## src/rtl/uart_mmio_fifo.sv

```systemverilog
// Memory-mapped UART: parametrised RX/TX FIFOs, programmable baud divisor,
// 16x oversampled receiver, optional parity, sticky W1C error flags and irq.
module uart_mmio_fifo #(
   parameter int unsigned FIFO_DEPTH = 16,
   parameter logic [15:0] DIV_RESET  = 16'd27
) (
   input  logic        clk,
   input  logic        reset,
   input  logic        Rx,
   input  logic [15:0] address,
   input  logic [31:0] w_data,
   input  logic        we,
   input  logic        re,
   output logic [31:0] r_data,
   output logic        Tx,
   output logic        irq
);
   localparam int unsigned PW = (FIFO_DEPTH > 1) ? $clog2(FIFO_DEPTH) : 1;
   localparam int unsigned CW = $clog2(FIFO_DEPTH + 1);
   localparam logic [CW-1:0] FULL = CW'(FIFO_DEPTH);

   typedef enum logic [2:0] {IDLE, START, DATA, PARITY, STOP} state_e;

   logic [19:0]   ctrl_q;
   logic [15:0]   tick_cnt_q;
   logic [7:0]    rx_mem [FIFO_DEPTH];
   logic [7:0]    tx_mem [FIFO_DEPTH];
   logic [PW-1:0] rx_wp_q, rx_rp_q, tx_wp_q, tx_rp_q;
   logic [CW-1:0] rx_cnt_q, rx_cnt_d, tx_cnt_q, tx_cnt_d;
   logic          ovr_q, ferr_q, perr_q, irq_q, tx_q;
   state_e        tx_state_q, rx_state_q;
   logic [3:0]    tx_sub_q, rx_sub_q;
   logic [2:0]    tx_bit_q, rx_bit_q;
   logic [7:0]    tx_byte_q, rx_byte_q;
   logic [1:0]    rx_sync_q;

   logic [1:0] reg_sel;
   logic       tick, par_en, par_odd, rx_ie, tx_ie;
   logic       rx_ne, rx_full, tx_empty, tx_full, tx_busy, rx_line;
   logic       ctrl_we, stat_we, data_we, rx_pop, rx_push, tx_pop, tx_push;
   logic       tx_bit_end, rx_bit_end, rx_done, set_ovr, set_ferr, set_perr;
   logic       unused_bits;

   assign unused_bits = ^{address[15:4], address[1:0], w_data[31:20]};

   assign reg_sel  = address[3:2];
   assign par_en   = ctrl_q[16];
   assign par_odd  = ctrl_q[17];
   assign rx_ie    = ctrl_q[18];
   assign tx_ie    = ctrl_q[19];
   assign tick     = (tick_cnt_q == ctrl_q[15:0]);

   assign rx_ne    = (rx_cnt_q != '0);
   assign rx_full  = (rx_cnt_q == FULL);
   assign tx_empty = (tx_cnt_q == '0);
   assign tx_full  = (tx_cnt_q == FULL);
   assign tx_busy  = (tx_state_q != IDLE);
   assign rx_line  = rx_sync_q[1];

   assign ctrl_we  = we && (reg_sel == 2'd2);
   assign stat_we  = we && (reg_sel == 2'd1);
   assign data_we  = we && (reg_sel == 2'd0);
   assign rx_pop   = re && (reg_sel == 2'd0) && rx_ne;
   assign tx_push  = data_we && !tx_full;

   assign tx_bit_end = tick && (tx_sub_q == 4'd15);
   assign rx_bit_end = tick && (rx_sub_q == 4'd15);
   // Popping straight out of STOP keeps back-to-back frames free of idle gaps.
   assign tx_pop   = !tx_empty && ((tx_state_q == IDLE) || ((tx_state_q == STOP) && tx_bit_end));
   assign rx_done  = (rx_state_q == STOP) && rx_bit_end;
   assign rx_push  = rx_done && !rx_full;
   assign set_ovr  = rx_done && rx_full;
   assign set_ferr = rx_done && !rx_line;
   assign set_perr = (rx_state_q == PARITY) && rx_bit_end && (rx_line != ((^rx_byte_q) ^ par_odd));

   always_comb begin
      rx_cnt_d = rx_cnt_q + CW'(rx_push) - CW'(rx_pop);
      tx_cnt_d = tx_cnt_q + CW'(tx_push) - CW'(tx_pop);
   end

   always_comb begin
      r_data = '0;
      case (reg_sel)
         2'd0: if (rx_ne) r_data = {24'h0, rx_mem[rx_rp_q]};
         2'd1: r_data = {8'h00, 8'(tx_cnt_q), 8'(rx_cnt_q), tx_busy, perr_q, ferr_q, ovr_q,
                         tx_full, tx_empty, rx_full, rx_ne};
         2'd2: r_data = {12'h000, ctrl_q};
         default: r_data = '0;
      endcase
   end

   always_ff @(posedge clk) begin
      if (rx_push) rx_mem[rx_wp_q] <= rx_byte_q;
      if (tx_push) tx_mem[tx_wp_q] <= w_data[7:0];
   end

   always_ff @(posedge clk) begin
      if (reset) begin
         ctrl_q     <= {4'b0, DIV_RESET};
         tick_cnt_q <= '0;
         rx_wp_q    <= '0;
         rx_rp_q    <= '0;
         tx_wp_q    <= '0;
         tx_rp_q    <= '0;
         rx_cnt_q   <= '0;
         tx_cnt_q   <= '0;
         ovr_q      <= 1'b0;
         ferr_q     <= 1'b0;
         perr_q     <= 1'b0;
         irq_q      <= 1'b0;
      end else begin
         if (ctrl_we) ctrl_q <= w_data[19:0];
         tick_cnt_q <= (ctrl_we || tick) ? '0 : tick_cnt_q + 16'd1;
         rx_cnt_q   <= rx_cnt_d;
         tx_cnt_q   <= tx_cnt_d;
         if (rx_push) rx_wp_q <= rx_wp_q + 1'b1;
         if (rx_pop)  rx_rp_q <= rx_rp_q + 1'b1;
         if (tx_push) tx_wp_q <= tx_wp_q + 1'b1;
         if (tx_pop)  tx_rp_q <= tx_rp_q + 1'b1;
         // Hardware set wins over a same-cycle W1C clear.
         ovr_q  <= (ovr_q  & ~(stat_we & w_data[4])) | set_ovr;
         ferr_q <= (ferr_q & ~(stat_we & w_data[5])) | set_ferr;
         perr_q <= (perr_q & ~(stat_we & w_data[6])) | set_perr;
         irq_q  <= (rx_ie & rx_ne) | (tx_ie & tx_empty) | ovr_q | ferr_q | perr_q;
      end
   end

   always_ff @(posedge clk) begin
      if (reset) begin
         tx_state_q <= IDLE;
         tx_q       <= 1'b1;
         tx_sub_q   <= '0;
         tx_bit_q   <= '0;
         tx_byte_q  <= '0;
      end else if (tx_pop) begin
         tx_state_q <= START;
         tx_q       <= 1'b0;
         tx_sub_q   <= '0;
         tx_byte_q  <= tx_mem[tx_rp_q];
      end else if (tick && (tx_state_q != IDLE)) begin
         tx_sub_q <= tx_sub_q + 4'd1;
         if (tx_sub_q == 4'd15) begin
            case (tx_state_q)
               START: begin
                  tx_state_q <= DATA;
                  tx_bit_q   <= '0;
                  tx_q       <= tx_byte_q[0];
               end
               DATA: begin
                  if (tx_bit_q == 3'd7) begin
                     tx_state_q <= par_en ? PARITY : STOP;
                     tx_q       <= par_en ? ((^tx_byte_q) ^ par_odd) : 1'b1;
                  end else begin
                     tx_bit_q <= tx_bit_q + 3'd1;
                     tx_q     <= tx_byte_q[tx_bit_q + 3'd1];
                  end
               end
               PARITY: begin
                  tx_state_q <= STOP;
                  tx_q       <= 1'b1;
               end
               default: tx_state_q <= IDLE;
            endcase
         end
      end
   end

   always_ff @(posedge clk) begin
      if (reset) begin
         rx_sync_q  <= 2'b11;
         rx_state_q <= IDLE;
         rx_sub_q   <= '0;
         rx_bit_q   <= '0;
         rx_byte_q  <= '0;
      end else begin
         rx_sync_q <= {rx_sync_q[0], Rx};
         if (tick) begin
            case (rx_state_q)
               IDLE: if (!rx_line) begin
                  rx_state_q <= START;
                  rx_sub_q   <= '0;
               end
               START: begin
                  rx_sub_q <= rx_sub_q + 4'd1;
                  // Half-bit check rejects glitches and re-centres sampling mid-bit.
                  if (rx_sub_q == 4'd7) begin
                     rx_sub_q   <= '0;
                     rx_bit_q   <= '0;
                     rx_state_q <= rx_line ? IDLE : DATA;
                  end
               end
               DATA: begin
                  rx_sub_q <= rx_sub_q + 4'd1;
                  if (rx_sub_q == 4'd15) begin
                     rx_byte_q[rx_bit_q] <= rx_line;
                     rx_bit_q <= rx_bit_q + 3'd1;
                     if (rx_bit_q == 3'd7) rx_state_q <= par_en ? PARITY : STOP;
                  end
               end
               PARITY: begin
                  rx_sub_q <= rx_sub_q + 4'd1;
                  if (rx_sub_q == 4'd15) rx_state_q <= STOP;
               end
               default: begin
                  rx_sub_q <= rx_sub_q + 4'd1;
                  if (rx_sub_q == 4'd15) rx_state_q <= IDLE;
               end
            endcase
         end
      end
   end

   assign Tx  = tx_q;
   assign irq = irq_q;
endmodule

```

## config.mk

```make
export PLATFORM = asap7
export DESIGN_NAME = uart_mmio_fifo
export DESIGN_NICKNAME = d
export VERILOG_FILES = /design/src/rtl/uart_mmio_fifo.sv
export SDC_FILE = /design/constraint.sdc
export NUM_CORES = 1
export LEC_CHECK = 0
export BUFFER_PORTS_ARGS = -buffer_cell BUFx2_ASAP7_75t_R
export CORE_MARGIN = 1.2
export CORE_UTILIZATION = 56
export CORNER = TC
export CTS_BUF_LIST = BUFx16f_ASAP7_75t_R
export DETAILED_ROUTE_END_ITERATION = 16
export PLACE_DENSITY = 0.78
export SYNTH_ARGS = -nofsm -noshare
export SYNTH_HDL_FRONTEND = slang
export SYNTH_SLANG_ARGS = --single-unit
export TNS_END_PERCENT = 100
```

## constraint.sdc

```tcl
# times in ps, capacitances in fF
create_clock -name clk -period 490 [get_ports clk]
set_input_delay 73.5 -clock clk [delete_from_list [all_inputs] [get_ports clk]]
set_output_delay 73.5 -clock clk [all_outputs]
set_load 5 [all_outputs]
```

# Word-level counts from Yosys, hierarchy flattened
# Memory sizes are Yosys's and may differ from the RTL's. A register that Yosys moved wholly into a read port is not among the register bits.
# Cells that the tools add are included.
dict set report totals {
  reg_bits 97
  mem_bits_rw 256
  word_cells 177
  n_memories 2
}
dict set report classes {
  n_addsub 13
  order_cmp 3
  n_eq_ne 27
  muxes 41
  n_bitwise 21
  reduce_logical 48
}
# memory words word_bits rd rd_ports_with_merged_regs write_ports line_no
set mem_list {}
lappend mem_list {rx_mem 16 8 1 1 1 26} ;# logic [7:0] rx_mem [FIFO_DEPTH];
lappend mem_list {tx_mem 16 8 1 1 1 27} ;# logic [7:0] tx_mem [FIFO_DEPTH];
# operator n
set op_table {}
lappend op_table {{$pmux 32 s3} 1}
lappend op_table {{$mux 3} 11}
lappend op_table {{$add 4x1->4 const B} 6}
lappend op_table {{$logic_and 1x1->1} 18}
lappend op_table {{$add 16x1->16 const B} 1}
lappend op_table {{$eq 16x16->1} 1}
lappend op_table {{$mux 4} 4}
lappend op_table {{$reduce_xor 8->1} 2}
lappend op_table {{$mux 1} 14}
lappend op_table {{$eq 3x2->1 const B} 4}
lappend op_table {{$eq 3x3->1 const B} 4}
lappend op_table {{$ne 2x2->1 const B} 6}
lappend op_table {{$pmux 3 s2} 2}
lappend op_table {{$pmux 3 s4} 1}
lappend op_table {{$reduce_and 3->1} 4}
lappend op_table {{$add 5x1->5} 2}
lappend op_table {{$eq 5x5->1 const B} 2}
lappend op_table {{$sub 5x1->5} 2}
lappend op_table {{$pmux 3 s3} 1}
lappend op_table {{$and 1x1->1} 8}
lappend op_table {{$bwmux 8} 1}
lappend op_table {{$eq 4x4->1 const B} 2}
lappend op_table {{$lt 3x4->1 const B} 2}
lappend op_table {{$mux 8} 1}
lappend op_table {{other kinds (31)} 53}

# Logic depth before layout (Yosys ltp)
# Gate-level depths: netlist (run 1).
dict set report logic_depth {
  ltp_word 8
  mapped_depth 14
}

# Worst setup path after synthesis (run 1)
# No wires, ideal clock.
dict set report synth_timing {
  path_type {reg-to-reg}
  from {register tick_cnt_q[7]}
  to {register tx_cnt_q[2]}
  t_arrival_ps 465.4
  required_ps 472.7
  setup_slack_ps 7.3
  stages_incl_launch_ff 14
  path_buffers 2
  period_less_slack_ps 482.7
  path_cell_list {DFFHQNx1 > XOR2x1 > OR4x1 > OR5x1 > BUFx6f > OR3x1 > AND2x2 > BUFx2 > NOR2x1 > OAI21x1 > FAx1 > XNOR2x2 > XNOR2x2 > AND2x2}
}
dict set report synth_via {
  elab_chain_cells 6
}
# item line_no
set synth_lines {}
lappend synth_lines {{start, declared} 25} ;# logic [15:0] tick_cnt_q;
lappend synth_lines {{start signal, assigned} 113} ;# tick_cnt_q <= (ctrl_we || tick) ? '0 : tick_cnt_q + 16'd1;
lappend synth_lines {{$eq 16x16->1} 51} ;# assign tick = (tick_cnt_q == ctrl_q[15:0]);
lappend synth_lines {{$logic_and 1x1->1} 66} ;# assign tx_bit_end = tick && (tx_sub_q == 4'd15);
lappend synth_lines {{$logic_and 1x1->1} 69} ;# assign tx_pop = !tx_empty && ((tx_state_q == IDLE) || ((tx_state_q == STOP) && tx_bit_end));
lappend synth_lines {{$logic_or 1x1->1} 69}
lappend synth_lines {{$logic_and 1x1->1} 69}
lappend synth_lines {{$sub 5x1->5} 78} ;# tx_cnt_d = tx_cnt_q + CW'(tx_push) - CW'(tx_pop);
lappend synth_lines {{end signal, assigned} 115} ;# tx_cnt_q <= tx_cnt_d;
lappend synth_lines {{end, declared} 29} ;# logic [CW-1:0] rx_cnt_q, rx_cnt_d, tx_cnt_q, tx_cnt_d;
# Every way passes these cells.
# A chain may end at the register's enable or synchronous reset.

==> results.yml, run 1 <==
sta:
  slew_viol_final: 0
  slew_headroom_pct: 33.6
  period_minus_slack_ps: 481
  setup_tns_ps: 0
  fin_worst_skew_ps: 8.22
  setup-violations-final: 0
  rsz0062_at_grt: "false"
  fmax_ghz: 2.08
  worst_pin_slew_ps: 212
  period_share_pct: 98.1
  hold_viol: 0
worst_setup_path:
  cp.required_ps: 417
  crit_path_end_kind: "output port"
  max_stage_delay_ps: 67
  worstSetupStartpointType: "flip-flop"
  crit_family: "buffers and inverters"
  worstPathBufferInverterCount: 4
  cp_max_fo: 11
  critical_path_arrival_ps: 407
  cp_common_cell: "OR3x1"
  crit_path_top_delay_cell: "DFFHQNx3"
  rrSetupSlack_ps: 48
  path_cells: "BUFx12f, BUFx3, INVx2, OA211x2, OR3x1, AND3x1, OR3x1, AO32x1, BUFx2"
  path_class: "reg2out"
clock_tree:
  clockBufferDepth: 3
  cts_inserted_buffers: 21
  cts.sink_count: 365
  cts_tree: "built"
  clkSlewWorstSetupHoldPaths_ps: 17
  root_buffer: "BUFx16f"
  cts_max_level: 1
  worstSkewPairLatency_ps: 75
yosys:
  postSynthAreaPerCell_um2: 0.127
  synth_cell_types: 38
  synth_top_cell_area_share_pct: 39.6
  synth_seq_area_share_pct: 39.6
  yosys.area.top_type: "DFFHQNx1"
  netlist_top_cells_area: "DFFHQNx1 (40%), NAND2x1 (9.2%), OA211x2 (6.7%)"
  yosysWarnings: 1
  syn_inst: 2123
  syn_area_um2: 269
  ys_ff_latch: 365
floorplanning:
  core_um2: 472
  fp.dieH_um: 24.3
  die_area_um2: 591
  ios: 87
  start_util_pct: 56.9
  rows: 80
  die_w_um: 24.3
route:
  remaining_drc_errors: 0
  top_layer_used: "M5"
  via_per_inst: 8.03
  first_pass_iters: 4
  drt-m2-wl_mm: 2.01
  routed-wl-m3_mm: 2.70
  detail-route-antenna-nets: 0
  wirelength_mm: 5.33
  vias: 18103
  wl_m4_um: 514
  post_drt_wl_per_cell_um: 2.36
  first_iter_violations: 502
min_path:
  worstHoldPathType: "in2reg"
grt:
  first_global_vias: 16091
  grt_pass1_wl_mm: 8.14
  grt.total_usage_pct: 10.3
  grt_max_degree: 65
  grt.overflow.total: 0
pwr:
  power.leakage_nw: 290
  ir_drop_mv: 5.28
  p_per_area_nw_per_um2: 7870
  power_mw: 2.20
placement:
  dp.cells: 2201
  io_buffers: 49
  gp_congestion: 0.592
  place_hpwl_mm: 3.52
layout:
  layout_common_cells: "DFFHQNx1 (363), NAND2x1 (284), INVx1 (188)"
  mostFrequentLayoutCell: "DFFHQNx1"
  layout.nets: 2137
  final_cell_count_no_fill: 2255
  drive_above_1_share_pct: 30.8
  area_growth_pct: 3.81
  diodes: 0
run:
  maxCapViolCount: 0
outcome:
  status: "completed"
==> kinds of logic (layout without fill, tap and decap cells) <==
kind of cell / count (synthesis) / after routing / synth area share [%]
adders and majority gates: 2 / 2 / 0.152
other: 1 / 11 / 0.0163
and+or+nand+nor: 769 / 769 / 26.1
buffers and inverters: 368 / 330 / 8.08
AOI/OAI and AO/OA: 569 / 569 / 23.2
DFF: 365 / 365 / 39.6
xor gates and xnor gates: 49 / 49 / 2.93
==> worst reg2reg max path: cells and delay by family (launching register included) <==
kind                       cells  stage delay, ps
xor gates and xnor gates       3             107
AOI/OAI and AO/OA              1              18
adders and majority gates      1              38
and+or+nand+nor                6             196
DFF                            1              70
==> cell usage after synthesis <==
library cell / instances
DFFHQNx1: 365
NAND2x1: 284
INVx1: 188
BUFx2: 170
OA211x2: 154
OA21x2: 129
AND2x2: 117
AOI21x1: 115
AO21x1: 109
OR3x1: 104
AND3x1: 81
NOR2x1: 68
OAI21x1: 31
OR2x2: 28
XNOR2x2: 25
XOR2x2: 23
AND2x4: 21
OR4x1: 21
AND5x1: 16
OAI22x1: 16
OR5x1: 15
AND4x1: 9
BUFx6f: 5
AO221x1: 4
AO32x1: 4
AOI211x1: 3
BUFx3: 3
FAx1: 2
INVx2: 2
NAND3x1: 2
NOR3x1: 2
AO222x2: 1
AOI221x1: 1
OA22x2: 1
OA31x2: 1
OR3x2: 1
TIELOx1: 1
XOR2x1: 1
==> per-stage QoR <==
stage / hold WS (ps) / utilization, % / area, um2 / setup WS (ps)
after global routing: 15.8 / 59.1 / 279 / 1.31
final: 21.0 / 59.1 / 279 / 9.14
after detailed placement: 48.8 / 56.7 / 268 / 48.9
after CTS: 16.9 / 58.6 / 277 / 0.207
after floorplan: 45.7 / - / 269 / 7.25
after global placement: 48.8 / 56.7 / 268 / 50.6
==> layer usage <==
layer,vias to the layer above,track usage (%)
M6,0,0
M2,9966,25.2
M3,1021,21.8
M7,-,0
M1,7020,-
M5,0,1.58
M4,96,1.47
==> registers in the layout, indices dropped and copies added, names as in the netlist, 4 cells and up, named ones only <==
| signal | cells |
|---|---|
| rx_mem | 128 |
| tx_mem | 128 |
| ctrl_q | 20 |
| tick_cnt_q | 16 |
| rx_byte_q | 8 |
| tx_byte_q | 8 |
| rx_cnt_q | 5 |
| tx_cnt_q | 5 |
| rx_rp_q | 4 |
| rx_sub_q | 4 |
| rx_wp_q | 4 |
| tx_rp_q | 4 |
| tx_sub_q | 4 |
| tx_wp_q | 4 |
==> area by class of cell <==
cell class                      count  area (um2)
Clock inverter                     13        1.17
Timing Repair Buffer              104        9.89
Inverter                          190        8.38
Tap cell                          160        4.67
Fill cell                        2363         193
Tie cell                           11       0.481
Clock buffer                       23        7.38
Sequential cell                   365         106
Multi-Input combinational cell   1389         141
==> final timing paths <==
| check | cells after the start | endpoint | startpoint |
|---|---|---|---|
| hold reg to reg | 1 | rx_sync_q[1] | rx_sync_q[0] |
| hold / removal | 2 | rx_sync_q[0] | Rx |
| setup / recovery | 9 | r_data[0] | flip-flop |
| setup reg to reg | 11 | tx_cnt_q[2] | tick_cnt_q[7] |
==> what timing repair did <==
item,CTS,global route
gates cloned,0,5
pin swaps,0,5
resized for setup,3,11
setup buffers,0,13
hold buffers,0,0
endpoints found under the setup margin,1,5
==> report_power, final <==
part / switching [mW] / internal, mW / leakage [nW]
clock network: 0.316 / 0.333 / 12.8
registers: 0.0458 / 0.963 / 78.9
logic: 0.256 / 0.283 / 198
total: 0.617 / 1.58 / 290
Note: power is estimated with default switching activity, not from simulation.
==> run 2, diff against run 1 <==
--- a/config.mk
+++ b/config.mk
@@ -5,12 +5,14 @@
 export SDC_FILE = /design/constraint.sdc
 export NUM_CORES = 1
 export LEC_CHECK = 0
+export ABC_AREA = 1
 export BUFFER_PORTS_ARGS = -buffer_cell BUFx2_ASAP7_75t_R
 export CORE_MARGIN = 1.2
 export CORE_UTILIZATION = 56
 export CORNER = TC
 export CTS_BUF_LIST = BUFx16f_ASAP7_75t_R
 export DETAILED_ROUTE_END_ITERATION = 16
+export GPL_ROUTABILITY_DRIVEN = 0
 export PLACE_DENSITY = 0.78
 export SYNTH_ARGS = -nofsm -noshare
 export SYNTH_HDL_FRONTEND = slang
==> run 2 against run 1 <==
Total power rose by 3.3%. Synthesized area increased by 2.2%. Hold slack improved by 0.39 ps. Count of clock-buffer cells in the layout rose by 1. Via count is 0.30% higher. Worst setup slack better by 7.1 ps. Critical endpoint is now r_data[6].
==> results.yml, run 2 <==
yosys:
  synth_cell_types: 42
  yosysWarnings: 1
  async_reset_ff_share_pct: 0
  synth_seq_area_share_pct: 38.7
  ys.flop_type: "DFFHQNx1"
  yosys.area.top_type: "DFFHQNx1"
  synthSimpleGateAreaFrac_pct: 22.3
  ys_ff_latch: 365
  synthXorXnorAreaFrac_pct: 3.22
  syn_area_um2: 275
  synth_top_cell_area_share_pct: 38.7
  ys_top_cells_by_count: "DFFHQNx1 (365), AO21x1 (353), NAND2x1 (283)"
  synthAdderAreaFrac_pct: 0.149
  syn_inst: 2173
  synth_compound_area_share_pct: 27.8
  synth_comb_area_leader: "compound AO/OA/AOI/OAI gates"
  yosysMostFrequentCell: "DFFHQNx1"
  netlist_top_cells_area: "DFFHQNx1 (39%), AO21x1 (11%), NAND2x1 (9.0%)"
  postSynthAreaPerCell_um2: 0.126
layout:
  layout_common_cells: "DFFHQNx1 (363), AO21x1 (353), NAND2x1 (283)"
  diodes: 0
  mostFrequentLayoutCell: "DFFHQNx1"
  largestRegisters: "rx_mem: 128 flops, tx_mem: 128 flops, ctrl_q: 20 flops"
  area_growth_pct: 2.61
  layout.nets: 2183
  nFillCells: 2379
  drive_above_1_share_pct: 20.7
worst_setup_path:
  cp_max_fo: 15
  worstPathBufferInverterCount: 3
  worstSetupStartpointType: "flip-flop"
  crit_family: "compound AO/OA/AOI/OAI gates"
  rrSetupSlack_ps: 29
  cp_common_cell: "OA21x2"
  path_class: "reg2out"
  critical_path_arrival_ps: 400
  crit_path_end_kind: "output port"
  r2r_end: "rx_cnt_q[4]"
  reg2reg_from: "tick_cnt_q[1]"
  max_stage_delay_ps: 67
  cp.required_ps: 417
  path_cells: "INVx2, BUFx3, OA21x2, OA21x2, OAI21x1, AO21x1, AOI21x1, AO221x1, BUFx2"
  crit_path_top_delay_cell: "DFFHQNx2"
  r2r_cells: 16
route:
  wirelength_mm: 5.30
  first_pass_iters: 4
  detail-route-antenna-nets: 0
  remaining_drc_errors: 0
  via_per_inst: 7.89
  first_iter_violations: 295
  vias: 18157
  post_drt_wl_per_cell_um: 2.30
floorplanning:
  core_um2: 483
  rows: 81
  die_w_um: 24.6
  ios: 87
  fp.dieH_um: 24.6
  die_area_um2: 603
  start_util_pct: 56.9
pwr:
  p_per_area_nw_per_um2: 8050
  power.leakage_nw: 276
  ir_drop_mv: 6.20
clock_tree:
  cts.sink_count: 365
  cts_max_level: 1
  hold_buffers: 0
  clockBufferDepth: 3
  root_buffer: "BUFx16f"
  cts_inserted_buffers: 20
  clkSlewWorstSetupHoldPaths_ps: 18
  cts_tree: "built"
  worstSkewPairLatency_ps: 76
placement:
  post-place-ws_ps: 33.6
  io_buffers: 49
  place_hpwl_mm: 3.57
sta:
  setup_tns_ps: 0
  rsz0062_at_grt: "false"
  fin_worst_skew_ps: 8.67
  period_minus_slack_ps: 474
  slew_headroom_pct: 30.5
  slew_viol_final: 0
  period_share_pct: 96.7
  final.setup.worst_slack_ps: 16.2
  worst_pin_slew_ps: 222
  setup-violations-final: 0
  hold_viol: 0
  fmax_ghz: 2.11
grt:
  grt.overflow.total: 0
  grt_max_degree: 66
  grt.total_usage_pct: 10.3
  grt_pass1_wl_mm: 8.43
  first_global_vias: 16592
min_path:
  worstHoldStart: "w_data[19]"
  min_path_cells: 2
  hold_end: "ctrl_q[19]"
  worstHoldPathType: "in2reg"
outcome:
  status: "completed"
run:
  maxCapViolCount: 0
run 2: changes by cell type after synthesis, sizes merged, moves of 64 or more:
cell   change
AO21     +247
OA211    -147
AND2     -105
OA21      +84
OR3       -79
NOR2      +64
run 2: layer usage:
layer | wire length (um) | share of wire [%] | track usage, %
M3 | 2670 | 50 | 21.7
M5 | 103 | 1.9 | 1.53
M7 | 0 | 0 | 0
M2 | 2010 | 38 | 25.2
M6 | 0 | 0 | 0
M4 | 512 | 9.7 | 1.37
run 2: kinds of logic after synthesis:
kind of cell | count (synthesis)
compound gates | 765
other cells | 1
flops | 365
buf+inv | 339
fa+ha+maj | 2
xor+xnor | 54
simple gates | 647
run 2: worst max-delay path by stage:
stage,start,end,slack (ps),cells past startpoint
finish,flip-flop,r_data[6],16,9
global placement,tick_cnt_q[1],rx_cnt_q[4],42,16
CTS,rx_cnt_q[2],r_data[6],19,10
detailed placement,tick_cnt_q[1],rx_cnt_q[4],34,16
global route,rx_cnt_q[2],r_data[6],4,10
floorplan,tick_cnt_q[2],rx_cnt_q[4],43,16
run 2: final cells by class:
cell class	count	area, um2	share of cell area (%)
Multi-Input combinational cell	1468	147	52.1
Sequential cell	365	106	37.8
Clock buffer	24	7.70	2.73
Inverter	172	7.60	2.69
Timing Repair Buffer	90	7.57	2.68
Tap cell	162	4.72	1.68
Clock inverter	8	0.583	0.207
Tie cell	11	0.481	0.171
run 2: worst reg2reg max path: cells and delay by family, from the launching register on:
kind	cells	stage delay, ps
AOI/OAI and AO/OA	3	71
buffers and inverters	2	40
adders and majority gates	1	24
and+or+nand+nor	9	194
DFF	1	72
xor gates and xnor gates	1	46
run 2: through the flow:
stage	power [mW]	std cells	instance area, um2	hold WS (ps)	utilization, %
after floorplan	1.57	2183	275	45.7	-
after global placement	1.64	2268	274	47.3	56.7
after detailed placement	1.64	2268	274	46.7	56.7
after CTS	2.27	2300	282	18.5	58.4
after global routing	2.32	2300	282	18.9	58.4
final	2.27	2300	282	21.4	58.4
run 2: repair_timing:
| item | 4_1_cts | 5_1_grt |
|---|---|---|
| endpoints found under the setup margin | 1 | 0 |
| resized for setup | 1 | 0 |
| setup buffers | 0 | 0 |
run 2: power by group:
| part | total (mW) | leakage, nW | internal (mW) | switching (mW) |
|---|---|---|---|---|
| combinational | 0.617 | 184 | 0.298 | 0.319 |
| clock | 0.654 | 12.9 | 0.343 | 0.311 |
| sequential | 0.997 | 78.9 | 0.955 | 0.0419 |
| total | 2.27 | 276 | 1.60 | 0.672 |
==> run 3, diff against run 2 <==
--- a/config.mk
+++ b/config.mk
@@ -6,7 +6,7 @@
 export NUM_CORES = 1
 export LEC_CHECK = 0
 export ABC_AREA = 1
-export BUFFER_PORTS_ARGS = -buffer_cell BUFx2_ASAP7_75t_R
+export BUFFER_PORTS_ARGS = -buffer_cell BUFx4_ASAP7_75t_R
 export CORE_MARGIN = 1.2
 export CORE_UTILIZATION = 56
 export CORNER = TC
==> run 3 against run 2 <==
The run now ends with negative setup slack unresolved. Total power is essentially flat. Largest cell class unchanged. Worst setup slack worse by 18 ps. Critical path type unchanged. Die area unchanged. Clock skew fell by 0.18 ps.
==> results.yml, run 3 (synthesis results as in run 2) <==
outcome:
  status: "finished with violations"
  violations: "negative setup slack"
pwr:
  combPwrFrac_pct: 27.6
  ir_drop_mv: 6.34
  p_int_mw: 1.59
  p_per_area_nw_per_um2: 8020
  p_switching_mw: 0.675
  switching_share_pct: 29.7
  clkPwrFrac_pct: 28.4
  power.leakage_nw: 279
  p_seq_share_pct: 44.0
layout:
  diodes: 0
  nFillCells: 2419
  drive_above_1_share_pct: 20.6
  area_growth_pct: 3.03
  layout_common_cells: "DFFHQNx1 (363), AO21x1 (353), NAND2x1 (283)"
  final_cell_area_um2: 283
  layout.nets: 2182
  largestRegisters: "rx_mem: 128 flops, tx_mem: 128 flops, ctrl_q: 20 flops"
  mostFrequentLayoutCell: "DFFHQNx1"
sta:
  hold_viol: 0
  fmax_ghz: 2.03
  rsz0062_at_grt: "false"
  fin_worst_skew_ps: 8.49
  period_share_pct: 100
  final.setup.worst_slack_ps: -1.52
  setup-violations-final: 1
  whs_ps: 26.2
  slew_headroom_pct: 39.2
  slew_viol_final: 0
  worst_pin_slew_ps: 195
  period_minus_slack_ps: 492
placement:
  place_hpwl_mm: 3.51
  io_buffers: 49
  post-place-ws_ps: 34.2
  place_area_um2: 275
route:
  via_per_inst: 7.91
  vias: 18197
  detail-route-antenna-nets: 0
  first_iter_violations: 366
  post_drt_wl_per_cell_um: 2.30
  wirelength_mm: 5.28
  remaining_drc_errors: 0
  first_pass_iters: 4
worst_setup_path:
  max_stage_delay_ps: 65
  rrSetupSlack_ps: 31
  crit_path_end_kind: "output port"
  crit_path_top_delay_cell: "DFFHQNx2"
  reg2reg_from: "tick_cnt_q[1]"
  r2r_cells: 16
  path_cells: "BUFx6f, AO21x1, AO21x1, AO21x1, AO21x1, AOI21x1, AO221x1, BUFx4"
  cp_max_fo: 64
  worstSetupStartpointType: "flip-flop"
  path_class: "reg2out"
  cp_common_cell: "AO21x1"
  crit_family: "compound AO/OA/AOI/OAI gates"
  cp.required_ps: 417
  worstPathBufferInverterCount: 2
  r2r_end: "rx_cnt_q[4]"
  critical_path_arrival_ps: 418
floorplanning:
  die_area_um2: 603
  rows: 81
  fp.dieH_um: 24.6
  start_util_pct: 56.9
  ios: 87
  core_um2: 483
  die_w_um: 24.6
clock_tree:
  hold_buffers: 0
  cts_inserted_buffers: 21
  worstSkewPairLatency_ps: 77
  cts_max_level: 1
  clockBufferDepth: 3
  cts.sink_count: 365
  root_buffer: "BUFx16f"
  ctsResizeCount: 1
  cts_setup_buffers: 0
  cts_tree: "built"
  clkSlewWorstSetupHoldPaths_ps: 17
run:
  maxCapViolCount: 0
min_path:
  worstHoldPathType: "in2reg"
  min_path_cells: 2
  worstHoldStart: "Rx"
  hold_end: "rx_sync_q[0]"
grt:
  grt_max_degree: 66
  grt_pass1_wl_mm: 8.37
  first_global_vias: 16588
  grt.overflow.total: 0
  grt.total_usage_pct: 10.3
-- run 3: power groups by stage --
stage	combinational [mW]	sequential (mW)	clock [mW]
finish	0.627	0.999	0.645
global route	0.654	0.999	0.673
CTS	0.626	1.00	0.648
detailed placement	0.624	1.03	0
global placement	0.621	1.03	0
floorplan	0.547	1.02	0
-- run 3: worst register-to-register path: cells and delay by family (launching register included) --
kind | cells | stage delay (ps)
AO/OA/AOI/OAI | 3 | 71
XOR/XNOR | 1 | 45
adder cells (fa/ha/maj) | 1 | 22
buffers and inverters | 2 | 38
flip-flops | 1 | 70
AND/OR/NAND/NOR | 9 | 199
-- run 3: layer usage --
layer | global-route usage, % | routed length, um | vias to the layer above
M2 | 24.1 | 1980 | 10023
M4 | 1.57 | 518 | 94
M1 | - | - | 7101
M7 | 0 | 0 | -
M3 | 22.4 | 2700 | 979
M6 | 0 | 0 | 0
M5 | 1.43 | 93 | 0
-- run 3: layout make-up --
| cell class | count | area [um2] | share of cell area, % |
|---|---|---|---|
| well taps | 162 | 4.72 | 1.67 |
| flip-flops and latches | 365 | 106 | 37.6 |
| inverters | 172 | 7.60 | 2.68 |
| clock buffers | 23 | 7.38 | 2.61 |
| repair buffers | 88 | 8.88 | 3.14 |
| clock inverters | 11 | 0.773 | 0.273 |
| multi-input cells | 1468 | 147 | 51.9 |
| tie cells | 11 | 0.481 | 0.170 |
-- run 3: worst max path at each step --
stage                             start     endpoint  cells past startpoint
final                         flip-flop    r_data[6]                      8
after global placement    tick_cnt_q[1]  rx_cnt_q[4]                     16
after floorplan           tick_cnt_q[2]  rx_cnt_q[4]                     16
after detailed placement  tick_cnt_q[1]  rx_cnt_q[4]                     16
after global routing          flip-flop    r_data[0]                      9
after CTS                     flip-flop    r_data[0]                      9
-- run 3: metrics by stage --
stage          utilization [%]  power (mW)  cells  TNS [ps]
6_report                  58.6        2.27   2300     -1.52
5_1_grt                   58.6        2.33   2300         0
4_1_cts                   58.6        2.27   2300         0
3_5_place_dp              56.9        1.65   2266         0
3_3_place_gp              56.9        1.65   2266         0
2_1_floorplan                -        1.57   2183         0
